===== src/rtl/inst_package.sv =====
// Shared instruction-set definitions: opcodes, the Nop fetch bundle, memory
// latency and the record types used by the fetch stage.
package inst_package;

   // Primary opcode field, bits [31:26] of each 32-bit instruction slot.
   typedef enum logic [5:0] {
      OPC_ALU    = 6'h00,
      OPC_LOAD   = 6'h01,
      OPC_STORE  = 6'h02,
      OPC_BRANCH = 6'h04,
      OPC_NOP    = 6'h13
   } opcode_t;

   // Instruction-memory read latency in cycles (enable to data).
   localparam int IMEM_LAT = 2;

   // Bundle presented to decode when nothing valid is queued: two Nop slots.
   localparam logic [63:0] NOP_BUNDLE = {OPC_NOP, 26'b0, OPC_NOP, 26'b0};

   // One fetch-queue entry: the bundle and the PC it was fetched from.
   typedef struct packed {
      logic [31:0] pc;
      logic [63:0] inst;
   } fq_entry_t;

   // One stage of the in-flight read pipe.
   typedef struct packed {
      logic        valid;
      logic [31:0] pc;
   } inflight_t;

endpackage


===== src/rtl/fetch_fifo.sv =====
// Fetch queue: synchronous FIFO of fetched bundles with flush, an occupancy
// count and a head view read straight from the storage array.
module fetch_fifo
   import inst_package::*;
#(
   parameter int DEPTH = 4,
   localparam int PTR_W = $clog2(DEPTH),
   localparam int CNT_W = PTR_W + 1
) (
   input  logic             clk,
   input  logic             rstn,
   input  logic             flush_i,
   input  logic             push_i,
   input  fq_entry_t        push_data_i,
   input  logic             pop_i,
   output logic [CNT_W-1:0] count_o,
   output fq_entry_t        head_o
);

   fq_entry_t        mem_q [DEPTH];
   logic [PTR_W-1:0] wr_ptr_q, wr_ptr_d;
   logic [PTR_W-1:0] rd_ptr_q, rd_ptr_d;
   logic [CNT_W-1:0] count_q, count_d;

   // Pointer and count advance; depth is a power of two so pointers wrap freely.
   always_comb begin
      // NOTE: every always_comb output gets a default first so no path leaves it unassigned (no latch).
      wr_ptr_d = wr_ptr_q + PTR_W'(push_i);
      rd_ptr_d = rd_ptr_q + PTR_W'(pop_i);
      count_d  = count_q + CNT_W'(push_i) - CNT_W'(pop_i);
   end

   // Control registers: cleared by reset or flush.
   always_ff @(posedge clk) begin
      if (!rstn || flush_i) begin
         wr_ptr_q <= '0;
         rd_ptr_q <= '0;
         count_q  <= '0;
      end else begin
         wr_ptr_q <= wr_ptr_d;
         rd_ptr_q <= rd_ptr_d;
         count_q  <= count_d;
      end
   end

   // Storage write.
   always_ff @(posedge clk) begin
      // NOTE: the data array has no reset; count_q alone decides validity, so stale words are never presented.
      if (push_i) begin
         mem_q[wr_ptr_q] <= push_data_i;
      end
   end

   assign count_o = count_q;
   assign head_o  = mem_q[rd_ptr_q];

endmodule


===== src/rtl/fetch.sv =====
// Instruction fetch: issues one 64-bit bundle read per cycle under a credit
// limit, tracks reads in flight, queues returned bundles and presents the head.
module fetch
   import inst_package::*;
#(
   parameter int          ADDR_W   = 15,
   parameter logic [31:0] RESET_PC = 32'h0,
   parameter int          FQ_DEPTH = 4
) (
   input  logic              clk,
   input  logic              rstn,
   input  logic              interlock,
   input  logic              branch_flag,
   input  logic [31:0]       branch_pc,
   output logic              imem_en,
   output logic [ADDR_W-1:0] imem_addr,
   input  logic [63:0]       imem_dout,
   output logic [31:0]       pc,
   output logic [63:0]       inst
);

   localparam int CNT_W = $clog2(FQ_DEPTH) + 1;
   localparam int OCC_W = CNT_W + 1;

   logic [31:0]      fetch_pc_q, fetch_pc_d;
   inflight_t        pipe_q [IMEM_LAT];
   inflight_t        pipe_d [IMEM_LAT];
   logic [OCC_W-1:0] inflight_cnt;
   logic [OCC_W-1:0] occupancy;
   logic             issue;

   logic [CNT_W-1:0] fq_count;
   fq_entry_t        fq_head;
   fq_entry_t        fq_wdata;
   logic             fq_nonempty;
   logic             fq_push;
   logic             fq_pop;
   logic             present;

   // Credit check: queued plus in-flight bundles must leave room for one more.
   always_comb begin
      // NOTE: blocking '=' accumulates inside combinational logic; registers below use '<=' only.
      inflight_cnt = '0;
      for (int i = 0; i < IMEM_LAT; i++) begin
         inflight_cnt = inflight_cnt + OCC_W'(pipe_q[i].valid);
      end
      occupancy = OCC_W'(fq_count) + inflight_cnt;
      issue     = rstn && !branch_flag && (occupancy < OCC_W'(FQ_DEPTH));
   end

   // Next fetch PC and in-flight pipe; a redirect kills everything in flight.
   always_comb begin
      fetch_pc_d = fetch_pc_q;
      if (branch_flag) begin
         fetch_pc_d = branch_pc;
      end else if (issue) begin
         fetch_pc_d = fetch_pc_q + 32'd1;
      end

      pipe_d[0] = '{valid: issue, pc: fetch_pc_q};
      for (int i = 1; i < IMEM_LAT; i++) begin
         pipe_d[i] = pipe_q[i-1];
      end
      if (branch_flag) begin
         for (int i = 0; i < IMEM_LAT; i++) begin
            pipe_d[i].valid = 1'b0;
         end
      end
   end

   // Fetch PC and in-flight pipe registers.
   always_ff @(posedge clk) begin
      if (!rstn) begin
         fetch_pc_q <= RESET_PC;
         for (int i = 0; i < IMEM_LAT; i++) begin
            pipe_q[i] <= '0;
         end
      end else begin
         fetch_pc_q <= fetch_pc_d;
         pipe_q     <= pipe_d;
      end
   end

   assign imem_en   = issue;
   assign imem_addr = fetch_pc_q[ADDR_W-1:0];

   // The pipe exit lines up with the cycle its read data is on imem_dout.
   assign fq_wdata    = '{pc: pipe_q[IMEM_LAT-1].pc, inst: imem_dout};
   assign fq_push     = pipe_q[IMEM_LAT-1].valid && !branch_flag;
   assign fq_nonempty = (fq_count != '0);
   assign fq_pop      = fq_nonempty && !interlock && !branch_flag;

   fetch_fifo #(
      .DEPTH (FQ_DEPTH)
   ) u_fifo (
      .clk         (clk),
      .rstn        (rstn),
      .flush_i     (branch_flag),
      .push_i      (fq_push),
      .push_data_i (fq_wdata),
      .pop_i       (fq_pop),
      .count_o     (fq_count),
      .head_o      (fq_head)
   );

   // Decode sees the queue head, or the Nop bundle when empty or in reset.
   assign present = rstn && fq_nonempty;
   assign pc      = present ? fq_head.pc   : 32'h0;
   assign inst    = present ? fq_head.inst : NOP_BUNDLE;

endmodule


===== config.mk =====
export PLATFORM = asap7
export DESIGN_NAME = fetch
export DESIGN_NICKNAME = d
export VERILOG_FILES = /design/src/rtl/inst_package.sv /design/src/rtl/fetch_fifo.sv /design/src/rtl/fetch.sv
export SDC_FILE = /design/constraint.sdc
export NUM_CORES = 1
export LEC_CHECK = 0
export BUFFER_PORTS_ARGS = -buffer_cell BUFx2_ASAP7_75t_R
export CAP_MARGIN = 20
export CORE_MARGIN = 1.5
export CORE_UTILIZATION = 65
export CORNER = BC
export CTS_CLUSTER_DIAMETER = 5
export DETAILED_ROUTE_END_ITERATION = 10
export PLACE_DENSITY = 0.87
export RECOVER_POWER = 25
export SYNTH_ARGS = -nofsm -noshare
export SYNTH_HDL_FRONTEND = slang
export SYNTH_HIERARCHICAL = 1
export SYNTH_MINIMUM_KEEP_SIZE = 0
export SYNTH_SLANG_ARGS = --single-unit

===== constraint.sdc =====
# times in ps, capacitances in fF
create_clock -name clk -period 680 [get_ports clk]
set_input_delay 34 -clock clk [delete_from_list [all_inputs] [get_ports clk]]
set_output_delay 34 -clock clk [all_outputs]
set_load 3 [all_outputs]

After elaboration in Yosys (flattened, before gate mapping)
Memories as Yosys holds them, arrays and structs flattened. A register that Yosys moved wholly into a read port is not among the register bits.
Cells that the tools add are included.
W data, S select, Z words.
{ "classes": {"muxes": 7, "n_lt_le_gt_ge": 1, "add_sub_neg": 7, "n_bitwise": 1, "reduce_logical": 13} }
{ "ops": {"columns": ["cell", "n"], "rows": [
  ["$mux W32", 3],
  ["$mux W64", 1],
  ["$add A32 B1 Y32 const B", 1],
  ["$logic_and A1 B1 Y1", 6],
  ["$add A2 B1 Y2", 2],
  ["$add A3 B2 Y4", 1],
  ["$lt A4 B3 Y1 const B", 1],
  ["$add A3 B1 Y3", 1],
  ["$logic_not A1 Y1", 3],
  ["$reduce_bool A3 Y1", 1],
  ["$sub A3 B1 Y3", 1],
  ["$add A1 B1 Y2", 1],
  ["$mux W1", 2],
  ["$mux W2", 1],
  ["$reduce_bool A2 Y1", 1],
  ["$reduce_or A2 Y1", 1],
  ["$logic_or A1 B1 Y1", 1],
  ["$not A1 Y1", 1]
]} }
{ "totals": {"wordCells": 38, "ramBits": 384, "reg_bits": 105, "mem_count": 1, "input_bits": 100, "out_inout_bits": 112} }
{ "mem_list": {"columns": ["memory", "depth", "width", "rd", "rd_ports_with_merged_regs", "wr", "line_no", "source"], "rows": [
  ["u_fifo.mem_q", 4, 96, 1, 1, 1, "fetch_fifo.sv:20", "fq_entry_t mem_q [DEPTH];"]
]} }

Longest topological paths before layout
Gate-level depths: netlist (run 1).
{ "logic_depth": {"depth_word": 6, "depth_mapped": 11, "mapped_depth_nobuf": 9} }

Cells and area by module
Netlist (run 1), hierarchy kept.
{ "by_module_without_submodules": {"columns": ["module", "cells_per_inst", "n_inst", "seq_area_each_um2", "area_per_inst_um2"], "rows": [
  ["fetch_fifo", 2162, 1, 114.016, 265.618],
  ["fetch", 582, 1, 28.577, 71.209]
]} }

Worst setup path before layout (run 1)
OpenSTA, ideal clock, no wires.
{ "synth_path": {"kind": "input to register", "startpoint": "in branch_flag", "endpoint": "reg u_fifo.count_q[2] (netlist: u_fifo/count_o[2])", "required_ps": 665.0, "arrival_ps": 259.7, "path_buffers": 5, "path_stages": 11, "slack_ps": 405.3, "setup_ps": 15.0, "path_cell_list": "BUFx2 > BUFx2 > NOR2x1 > BUFx3 > BUFx3 > BUFx3 > AND2x2 > FAx1 > XNOR2x2 > XNOR2x2 > AND2x2"} }
{ "synth_between": {"elab_chain_len": 4, "word_cells_on_any_way": 6, "cone_classes": "add/sub (2); reduce/logical (4)"} }
{ "synth_lines": {"columns": ["element", "line_no", "source"], "rows": [
  ["start, declared", "fetch.sv:13", "input logic branch_flag,"],
  ["$logic_not A1 Y1", "fetch.sv:89", "assign fq_push = pipe_q[IMEM_LAT-1].valid && !branch_flag;"],
  ["$logic_and A1 B1 Y1", "fetch.sv:89", null],
  ["via fq_push", "fetch.sv:36", "logic fq_push;"],
  ["$add A3 B1 Y3", "fetch_fifo.sv:30", "count_d = count_q + CNT_W'(push_i) - CNT_W'(pop_i);"],
  ["$sub A3 B1 Y3", "fetch_fifo.sv:30", null],
  ["end signal, assigned", "fetch_fifo.sv:42", "count_q <= count_d;"],
  ["end, declared", "fetch_fifo.sv:23", "logic [CNT_W-1:0] count_q, count_d;"]
]} }
The timed path passes the listed nets, and every way through them passes these cells.
A chain may end at the register's enable or synchronous reset.

==> impl_results.md, run 1 <==
* Most common cell in the netlist: DFFHQNx1
* Largest net degree at the start of global routing at 162
* Post-synthesis sequential area ratio at 0.423
* Post-Syn Area at 337 µm²
* Syn nets at 2845
* WL/cell at 2.43 µm
* Adder-cell area share of the yosys netlist at 0.00139
* Power density over cell area at 8030 nW/µm²
* Failing checks: max-capacitance violations, max-slew violations
* Yosys warns at 33
* Synth top area cells: DFFHQNx1 42%, OA21x2 9.0%, AO21x1 7.8%
* Distinct cells, synth at 38
* CTS buffer count at 55
* Async SR Flop Fraction at 0
* Worst EP required at 646 ps
* 1st-pass router iterations at 4
* Worst hold path class: primary input to flop
* Clk root buf: BUFx8
* WS Path Type: flop to output pin
* Clock tree buffer depth at 3
* Slew @ Worst Pin at 379 ps
* Synth top cells by count: 489 x DFFHQNx1, 360 x INVx1, 302 x AO21x1
* Chip height at 25.8 µm
* Via density at 8.05
* Synthesized flop and latch total at 489
* Hold Crit Start: imem_dout[30]
* VDD IR max at 0.00354 V
* Pins Over Slew Limit at 128
* MaxCap Viol Count at 3
* Worst Hold End: u_fifo/mem_q[2][30]$_DFFE_PP_
* RD Place Congestion at 0.563
* DP Area at 339 µm²
* Die area at 664 µm²
* Finished Cell Area at 385 µm²
* Ant diodes at 0
* Reg2reg end: u_fifo/mem_q[2][6]$_DFFE_PP_
* Hold Path Depth at 4
* R2r startpoint: u_fifo/wr_ptr_q[0]$_SDFF_PP0_
* Main synth FF type: DFFHQNx1
* CP endpoint kind: output pin
* Post-Syn Instances at 2744
* Worst hold margin at 2.79 ps
* Synthesized-area fraction occupied by xor and xnor cells at 0.00333
* Final Net Count at 3155
* # IOs at 212
* Core ar. at 509 µm²
* DIE WIDTH at 25.8 µm
* Crit path max fanout at 62
* CTS tree: built
* Post-synthesis compound-gate area fraction at 0.229
* Overall Power at 3090 µW
* CP arrival at 488 ps
* Initial Utilization at 0.661
* Synthesized area per cell at 0.123 µm²
* Largest family of logic cells by synthesized area: simple AND/OR/NAND/NOR gates
* Clk_skew at 8.81 ps
* Vias in the first global route at 24500
* HPWL after DPL at 4360 µm
* Simple-gate share of the synthesized area at 0.232
* Synthesis-to-layout area growth at 14.3%
* DRC viols at 0
* Final hold violations at 0
* Static Leak at 0.256 µW
* Crit path launch type: flop
* Final cycle utilization of the critical path at 0.767
* Max Fclk at 1920 MHz
* Total track usage at 0.138
* R2R setup slack at 173 ps
* Port Buffers at 211
* Initial drt markers at 578
* Vias at 26300
* Row count at 83
* Final wirelength at 7920 µm
* Setup-failing EPs final at 0
* Headroom to the max-slew limit at -0.185
* Antenna Nets Post-Route at 0
* Worst-path clk slew at 13 ps
* H-tree levels at 2
* Fill count at 2256
* Tmin final at 522 ps
* RSZ-0062 raised after global routing: false
* Status: complete, but fails checks
* First-pass GRT wire length at 12400 µm
* Cell taking the most area after synthesis: DFFHQNx1
* Clk sinks at 489
* R2R depth at 4
* Setup TNS at 0 ps
* GRT overflow at 0
* Insertion delay to the later sink of the worst-skew pair at 77 ps
* Fin util at 0.756
* Yosys top cell area share at 0.423
* Share of cells above drive strength 1 at 0.351
[flip-flops by register name, summed over array words and instances, names as in the netlist]
register / count
u_fifo/rd_ptr_q: 2
pipe_q: 2
fetch_pc_q: 32
u_fifo/wr_ptr_q: 2
u_fifo/mem_q: 384
pipe_d: 32
fq_wdata: 32
u_fifo/count_o: 3
[layout by cell type, fill, tap and decap left out, drive strengths merged]
cell and count:
AOI21 4, OAI21 9, AND5 1, OA31 1
AND4 97, OA21 297, AND2 25, OR3 109
CKINVDC 10, OR4 114, DFFHQN 489, AOI22 1
OR2 12, OR5 6, AOI221 2, AO32 13
MAJ 2, NOR2 167, NOR3 2, XNOR2 7
AO221 3, BUF 594, FA 1, AO22 20
INV 377, NAND2 205, AOI211 4, NAND3 1
AO21 303, OA211 109, AND3 110
[through the flow]
step | worst slack [ps] | std cells
final | 158 | 3261
after global routing | 157 | 3261
after CTS | 271 | 3254
after detailed placement | 251 | 2878
after global placement | 263 | 2877
after floorplan | 405 | 2744
[report_power, final]
| part | internal (µW) | total [µW] | switching (µW) | leakage (µW) |
|---|---|---|---|---|
| clock | 903 | 1440 | 540 | 0.0234 |
| combinational | 242 | 390 | 148 | 0.153 |
| sequential | 1200 | 1260 | 61.8 | 0.0797 |
| total | 2340 | 3090 | 749 | 0.256 |
[final cells by class]
| type | count | area [µm²] | area share |
|---|---|---|---|
| clock buffer | 73 | 20.9 | 0.0543 |
| inverter | 362 | 15.9 | 0.0412 |
| tap | 166 | 4.84 | 0.0126 |
| multi-input combinational | 1625 | 157 | 0.408 |
| timing repair buffer | 521 | 38.9 | 0.101 |
| clock inverter | 25 | 4.93 | 0.0128 |
| sequential | 489 | 143 | 0.370 |
[worst max-delay path by stage]
stage / endpoint / from / depth (start not counted)
after floorplan: u_fifo/count_o[2]$_SDFF_PP0_ / branch_flag / 11
after detailed placement: u_fifo/mem_q[0][63]$_DFFE_PP_ / branch_flag / 7
final: inst[46] / u_fifo/rd_ptr_q[0]$_SDFF_PP0_ / 7
after CTS: u_fifo/mem_q[2][6]$_DFFE_PP_ / u_fifo/wr_ptr_q[0]$_SDFF_PP0_ / 4
after global placement: u_fifo/mem_q[0][62]$_DFFE_PP_ / branch_flag / 7
after global routing: u_fifo/mem_q[2][90]$_DFFE_PP_ / u_fifo/wr_ptr_q[0]$_SDFF_PP0_ / 4
[repair_timing]
item / 4_1_cts / 5_1_grt
setup buffers: 0 / 0
gates resized for setup: 0 / 0
hold endpoints to repair: 287 / 7
hold buffers: 278 / 7
[metal layers]
| metal | routed length (µm) | up-vias | track usage | part of all wire |
|---|---|---|---|---|
| M5 | 254 | 0 | 0.0294 | 0.032 |
| M1 | - | 9863 | - | - |
| M7 | 0 | - | 0 | 0 |
| M4 | 1010 | 264 | 0.0297 | 0.13 |
| M6 | 0 | 0 | 0 | 0 |
| M3 | 4000 | 2296 | 0.296 | 0.50 |
| M2 | 2650 | 13800 | 0.313 | 0.34 |
[kinds of logic (layout without fill, tap and decap cells)]
family / Yosys count / after routing
compound gates: 766 / 766
fa+ha+maj: 3 / 3
simple gates: 849 / 849
buf+inv: 630 / 981
xor+xnor: 7 / 7
flops: 489 / 489
[worst max-delay path: stages (launching register included)]
cell and delay [ps]:
DFFHQNx1 134, BUFx16f 56, BUFx6f 33, NAND2x1 27
OA211x2 23, AO21x1 12, AND3x1 20, BUFx2 19
Note: power is estimated with default switching activity, not from simulation.
==> run 2, diff against run 1 <==
--- a/config.mk
+++ b/config.mk
@@ -8,11 +8,11 @@
 export BUFFER_PORTS_ARGS = -buffer_cell BUFx2_ASAP7_75t_R
 export CAP_MARGIN = 20
 export CORE_MARGIN = 1.5
-export CORE_UTILIZATION = 65
+export CORE_UTILIZATION = 60
 export CORNER = BC
 export CTS_CLUSTER_DIAMETER = 5
 export DETAILED_ROUTE_END_ITERATION = 10
-export PLACE_DENSITY = 0.87
+export PLACE_DENSITY = 0.82
 export RECOVER_POWER = 25
 export SYNTH_ARGS = -nofsm -noshare
 export SYNTH_HDL_FRONTEND = slang
==> constraint.sdc (replaced) <==
# times in ps, capacitances in fF
create_clock -name clk -period 500 [get_ports clk]
set_input_delay 25 -clock clk [delete_from_list [all_inputs] [get_ports clk]]
set_output_delay 25 -clock clk [all_outputs]
set_load 3 [all_outputs]
==> run 2 against run 1 <==
  * Register-to-register slack got worse by 87 ps
  * First-iteration DRC count rose by 6.9%
  * Count of clock-buffer cells in the layout did not move
  * Clock skew rose by 0.76 ps
  * Global-route usage fell by 0.82 points
  * Die area rose by 7.3%
  * Total power rose by 39%
  * The flow still finishes with violations (max-capacitance violations, max-slew violations)
  * Wire length fell by 0.39%
  * Sequential power rose by 36%
  * Clock power rose by 42%
  * Design area rose by 1.9%
  * Worst setup slack got worse by 110 ps
==> impl_results.md, run 2 (synthesis gave the netlist of run 1 again) <==
* Final hold violations at 0 (unchanged)
* Vias in the first global route at 24800 (+1.3%)
* Most frequent cells in the layout: 572 x BUFx2, 485 x DFFHQNx1, 359 x INVx1
* CP endpoint kind: output pin
* Worst EP required at 475 ps (-171 ps)
* H-tree levels at 2 (unchanged)
* CTS buffer count at 55 (unchanged)
* DRC viols at 0 (unchanged)
* Clock tree buffer depth at 3 (unchanged)
* Placed cells at 2890 (+0.42%)
* DP Area at 339 µm² (+0.22%)
* Max reg flops at 384 (unchanged)
* Port Buffers at 211 (unchanged)
* Setup-failing EPs final at 0 (unchanged)
* Ant diodes at 0 (unchanged)
* Failing checks: max-capacitance violations, max-slew violations
* Final Net Count at 3229 (+2.3%)
* MaxCap Viol Count at 2 (-1)
* Tmin final at 451 ps
* Clk sinks at 489 (unchanged)
* Worst-path clk slew at 11 ps (-2 ps)
* Setup TNS at 0 ps (unchanged)
* Headroom to the max-slew limit at -0.422 (-0.237)
* Critical Path Max Stage Delay at 86 ps (-48 ps)
* R2R setup slack at 86 ps (-87 ps)
* CTS tree: built
* Clock network fraction of total power at 0.475 (+0.008)
* Row count at 87 (+4.8%)
* # IOs at 212 (unchanged)
* Share of cells above drive strength 1 at 0.367 (+0.0160)
* Crit path max fanout at 92 (+48%)
* Static Leak at 0.261 µW (+2.0%)
* Die area at 713 µm² (+7.3%)
* Switching Share at 0.243 (+0.000687)
* Slew @ Worst Pin at 455 ps (+75.9 ps)
* Crit path launch type: flop
* R2r startpoint: pipe_q[32]$_SDFF_PP0_
* Antenna Nets Post-Route at 0 (unchanged)
* Worst hold margin at 3.30 ps (+0.511 ps)
* Post-Layout Cell Count at 3347 (+2.6%)
* P_sw at 1050 µW (+40%)
* Max Fclk at 2220 MHz
* Power density over cell area at 11000 nW/µm² (+37%)
* Via density at 7.86 (-2.4%)
* WS Path Type: flop to output pin
* CP arrival at 426 ps (-61 ps)
* Clk_skew at 9.57 ps (+0.756 ps)
* Initial Utilization at 0.606 (-0.0549)
* Status: complete, but fails checks
* VDD IR max at 0.00449 V (+27%)
* Total track usage at 0.130 (-0.00819)
* Final wirelength at 7890 µm (-0.39%)
* Setup crit end: inst[26]
* Finished Cell Area at 392 µm² (+1.9%)
* RSZ-0062 raised after global routing: false
* Insertion delay to the later sink of the worst-skew pair at 79 ps (+2 ps)
* HPWL after DPL at 4260 µm (-2.3%)
* Gate power share at 0.128 (+0.002)
* Most common cell after layout, fill and taps aside: BUFx2
* Final cycle utilization of the critical path at 0.903
* Core ar. at 556 µm² (+9.1%)
* DIE WIDTH at 26.7 µm (+3.6%)
* R2R depth at 5 (+1)
* Worst-path cell chain: INVx1 > OR3x2 > BUFx2 > NAND2x1 > OR2x2 > BUFx2
* Largest net degree at the start of global routing at 147 (-9.3%)
* GRT overflow at 0 (unchanged)
* Worst path slowest cell: BUFx2
* Reg2reg end: u_fifo/mem_q[2][72]$_DFFE_PP_
* Internal power at 3260 µW (+39%)
* Vias at 26300 (+0.14%)
* First-pass GRT wire length at 12300 µm (-0.59%)
* RD Place Congestion at 0.564 (+0.21%)
* Biggest register: u_fifo/mem_q
* Most used cell, CP: BUFx2
* Seq pwr share at 0.397 (-0.010)
* WL/cell at 2.36 µm (-3.0%)
* Critical Path Start: u_fifo/count_o[1]$_SDFF_PP0_
* Clk root buf: BUFx8
* Synthesis-to-layout area growth at 16.5%
* Chip height at 26.7 µm (+3.6%)
* Pins Over Slew Limit at 198 (+55%)
* 1st-pass router iterations at 6 (+2)
* Worst hold path class: primary input to flop
* Initial drt markers at 618 (+6.9%)
## run 2: changes by cell type in the layout (fill, tap and decap cells not counted), sizes merged
cell,delta
CKINVDC,+2
INV,+2
BUF,+74
## run 2: worst min-delay path by stage
stage,from,endpoint,cells after the start,slack (ps)
floorplan,rstn,u_fifo/rd_ptr_q[0]$_SDFF_PP0_,1,25
global placement,pipe_d[26]$_SDFF_PN0_,fq_wdata[90]$_SDFF_PN0_,1,33
detailed placement,pipe_d[26]$_SDFF_PN0_,fq_wdata[90]$_SDFF_PN0_,1,33
CTS,imem_dout[7],u_fifo/mem_q[1][7]$_DFFE_PP_,5,0.09
global route,imem_dout[46],u_fifo/mem_q[1][46]$_DFFE_PP_,5,0.9
finish,imem_dout[2],u_fifo/mem_q[1][2]$_DFFE_PP_,5,3
## run 2: layout make-up
type                    instances  area, µm²
well taps                     174       5.07
multi-input cells            1625        157
inverters                     362       15.9
repair buffers                595       44.5
clock inverters                29       5.88
clock buffers                  73       21.7
flip-flops and latches        489        143
fillers                      2544        163
## run 2: through the flow
step	util	worst slack, ps	power, µW
detailed placement	0.611	143	2180
CTS	0.707	89.7	4300
global placement	0.611	150	2170
global route	0.706	48.5	4390
floorplan	-	230	2120
finish	0.706	48.7	4310
## run 2: worst max-delay path, delay by kind of cell (launching register included)
kind	cells	cell delay (ps)
buffers and inverters	3	128
AND/OR/NAND/NOR	3	140
flip-flops	1	48
## run 2: routing by layer
| metal | global-route usage | vias to the layer above | wire length [µm] |
|---|---|---|---|
| M2 | 0.292 | 14000 | 2690 |
| M6 | 0 | 0 | 0 |
| M1 | - | 10000 | - |
| M5 | 0.0254 | 0 | 225 |
| M3 | 0.277 | 2084 | 3990 |
| M7 | 0 | - | 0 |
| M4 | 0.0325 | 247 | 987 |
## run 2: what timing repair did
action,in CTS,in global routing
hold endpoints to repair,288,2
hold buffers,353,2
gates resized for setup,0,0
setup buffers,0,0
setup endpoints to repair,0,0
## run 2: power by group through the flow
stage                     Sequential (µW)  Combinational (µW)  Clock [µW]
after global routing                 1710                 572        2100
after detailed placement             1750                 435           0
final                                1710                 552        2050
after global placement               1750                 429           0
after CTS                            1710                 542        2050
after floorplan                      1740                 382           0
==> run 3, diff against run 2 <==
--- a/config.mk
+++ b/config.mk
@@ -16,6 +16,4 @@
 export RECOVER_POWER = 25
 export SYNTH_ARGS = -nofsm -noshare
 export SYNTH_HDL_FRONTEND = slang
-export SYNTH_HIERARCHICAL = 1
-export SYNTH_MINIMUM_KEEP_SIZE = 0
 export SYNTH_SLANG_ARGS = --single-unit
==> run 3 against run 2 <==
  * The flow still finishes with violations (max-capacitance violations, max-slew violations)
  * Flip-flop and latch count unchanged
  * Critical path depth down 1
  * Sequential share of layout area up 1.4 points
  * Register-to-register slack better by 35 ps
  * Worst setup slack better by 2.7 ps
  * Die area down 6.3%
  * Sequential power about the same
  * Clock power down 4%
  * Largest cell class unchanged
==> impl_results.md, run 3 <==
* Share of cells above drive strength 1 at 0.461 (+0.0948)
* First-pass GRT wire length at 11000 µm (-11%)
* Most common cell in the netlist: DFFHQNx1
* Syn nets at 2523 (-11%)
* DIE WIDTH at 25.8 µm (-3.2%)
* # IOs at 212 (unchanged)
* Pins Over Slew Limit at 63 (-68%)
* Worst path slowest cell: DFFHQNx2
* Synth top area cells: DFFHQNx1 46%, AO21x1 7.5%, OA211x2 7.4%
* CTS buffer count at 50 (-9.1%)
* Status: complete, but fails checks
* Crit path max fanout at 50 (-46%)
* Total track usage at 0.123 (-0.00637)
* Slew @ Worst Pin at 372 ps (-82.5 ps)
* RSZ-0062 raised after global routing: false
* Setup TNS at 0 ps (unchanged)
* Static Leak at 0.254 µW (-2.9%)
* DRC viols at 0 (unchanged)
* Async SR Flop Fraction at 0 (unchanged)
* Cell taking the most area after synthesis: DFFHQNx1
* Yosys top cell area share at 0.455 (+0.0322)
* Synth top cells by count: 489 x DFFHQNx1, 269 x AO21x1, 263 x NAND2x1
* Failing checks: max-capacitance violations, max-slew violations
* Main synth FF type: DFFHQNx1
* Distinct cells, synth at 32 (-16%)
* Fill count at 2179 (-14%)
* Most common cell after layout, fill and taps aside: BUFx2
* Clk root buf: BUFx8
* Headroom to the max-slew limit at -0.164 (+0.258)
* WL/cell at 2.24 µm (-5.2%)
* Ant diodes at 0 (unchanged)
* Final Net Count at 3018 (-6.5%)
* Core ar. at 517 µm² (-7.0%)
* CP arrival at 424 ps (-3 ps)
* Chip height at 25.8 µm (-3.2%)
* Max Fclk at 2230 MHz (+0.61%)
* Most frequent cells in the layout: 622 x BUFx2, 487 x DFFHQNx1, 269 x AO21x1
* Vias in the first global route at 21500 (-13%)
* Critical Path Max Stage Delay at 90 ps (+3 ps)
* Initial drt markers at 497 (-20%)
* Clock tree buffer depth at 3 (unchanged)
* Antenna Nets Post-Route at 0 (unchanged)
* Final hold violations at 0 (unchanged)
* Final cycle utilization of the critical path at 0.897 (-0.00549)
* Insertion delay to the later sink of the worst-skew pair at 78 ps (about the same)
* Synthesized flop and latch total at 489 (unchanged)
* Worst hold path class: primary input to flop
* Crit path launch type: flop
* CP endpoint kind: output pin
* Post-synthesis sequential area ratio at 0.455 (+0.0322)
* M4 Wirelength at 758 µm (-23%)
* Worst-path cell chain: INVx2 > BUFx16f > OA211x2 > OR3x1 > BUFx2
* 1st-pass router iterations at 4 (-2)
* VDD IR max at 0.00438 V (-2.6%)
* Port Buffers at 211 (unchanged)
* Max reg flops at 384 (unchanged)
* Biggest register: u_fifo.mem_q
* Clk sinks at 489 (unchanged)
* Synthesis-to-layout area growth at 20.7%
* Overall Power at 4190 µW (-2.6%)
* WS Path Type: flop to output pin
* Via density at 7.36 (-6.4%)
* Post-Syn Instances at 2422 (-12%)
* Setup-failing EPs final at 0 (unchanged)
* RD Place Congestion at 0.548 (-2.9%)
* M2 Wirelength at 2630 µm (-2.3%)
* MaxCap Viol Count at 1 (-1)
* Tmin final at 449 ps (-2.74 ps)
* Worst-path clk slew at 11 ps (about the same)
* Row count at 84 (-3.4%)
* GRT overflow at 0 (unchanged)
* Synthesized area per cell at 0.129 µm² (+5.3%)
* Worst EP required at 475 ps (about the same)
* Die area at 668 µm² (-6.3%)
* Clk_skew at 9.71 ps (+0.138 ps)
* Vias at 23000 (-13%)
* Largest net degree at the start of global routing at 98 (-33%)
* H-tree levels at 2 (unchanged)
* Yosys warns at 1 (-97%)
* Power density over cell area at 11100 nW/µm² (+1.1%)
* HPWL after DPL at 4000 µm (-6.1%)
* Post-Syn Area at 313 µm² (-7.1%)
* Routed wl M3 at 3390 µm (-15%)
* CTS tree: built
* Initial Utilization at 0.606 (about the same)
* Final wirelength at 6990 µm (-11%)
==> run 3: cell count changes after synthesis, moves of 61 or more <==
| cell | delta |
|---|---|
| AND3x1 | -99 |
| AND2x2 | +204 |
| INVx1 | -132 |
| OA211x2 | +89 |
| OR4x1 | -92 |
| OR3x1 | -83 |
| OA21x2 | -137 |
| AOI21x1 | +61 |
| AND4x1 | -97 |
==> run 3: cell families (layout without fill, tap and decap cells) <==
kind of cell,count (synthesis),count (layout),synth area share
compound gates,742,742,0.246
buf+inv,423,960,0.0775
xor+xnor,16,16,0.00824
fa+ha+maj,2,2,0.00107
flops,489,489,0.455
simple gates,750,750,0.212
==> run 3: path summary, 6_finish.rpt <==
check,slack [ps],from,cells past startpoint,endpoint
max,51,u_fifo.rd_ptr_q[1]$_SDFF_PP0_,5,inst[62]
min,1,imem_dout[54],5,u_fifo.mem_q[0][54]$_DFFE_PP_
max reg2reg,121,pipe_q[32]$_SDFF_PP0_,5,u_fifo.mem_q[3][6]$_DFFE_PP_
min reg2reg,29,pipe_d[2]$_SDFF_PN0_,1,fq_wdata[66]$_SDFF_PN0_
==> run 3: worst max-delay path, delay by kind of cell, from the launching register on <==
family | cells | cell delay, ps
compound gates | 1 | 46
buf+inv | 3 | 135
flops | 1 | 90
simple gates | 1 | 23
==> run 3: stage by stage <==
step / instance area [µm²] / utilization / hold slack (ps) / instances / worst slack, ps
floorplan: 313 / - / 27.6 / 2422 / 272
global placement: 322 / 0.623 / 32.9 / 2627 / 126
detailed placement: 322 / 0.623 / 33.1 / 2627 / 124
CTS: 378 / 0.731 / 0.0164 / 3125 / 41.4
global route: 378 / 0.731 / 0.0219 / 3127 / 34.9
finish: 378 / 0.731 / 1.46 / 3127 / 51.5
==> run 3: repair_timing <==
item | 4_1_cts | 5_1_grt
gates resized for setup | 0 | 0
hold buffers | 404 | 1
setup buffers | 0 | 0
hold endpoints to repair | 319 | 1
==> run 3: where the power goes <==
| part | total [µW] | internal (µW) | switching [µW] |
|---|---|---|---|
| logic | 491 | 305 | 186 |
| clock network | 1970 | 1190 | 777 |
| registers | 1730 | 1640 | 95.2 |
==> run 3: cell type report <==
type,count,area (µm²),share of cell area
multi-input combinational,1510,147,0.388
sequential,489,143,0.377
timing repair buffer,638,47.4,0.125
clock buffer,66,19.6,0.0520
inverter,228,9.99,0.0264
clock inverter,28,6.84,0.0181
tap,168,4.90,0.0130
==> run 3: layer usage <==
layer | vias up | global-route usage
M4 | 224 | 0.0308
M7 | - | 0
M6 | 0 | 0
M3 | 1555 | 0.254
M1 | 8956 | -
M5 | 2 | 0.0264
M2 | 12300 | 0.288
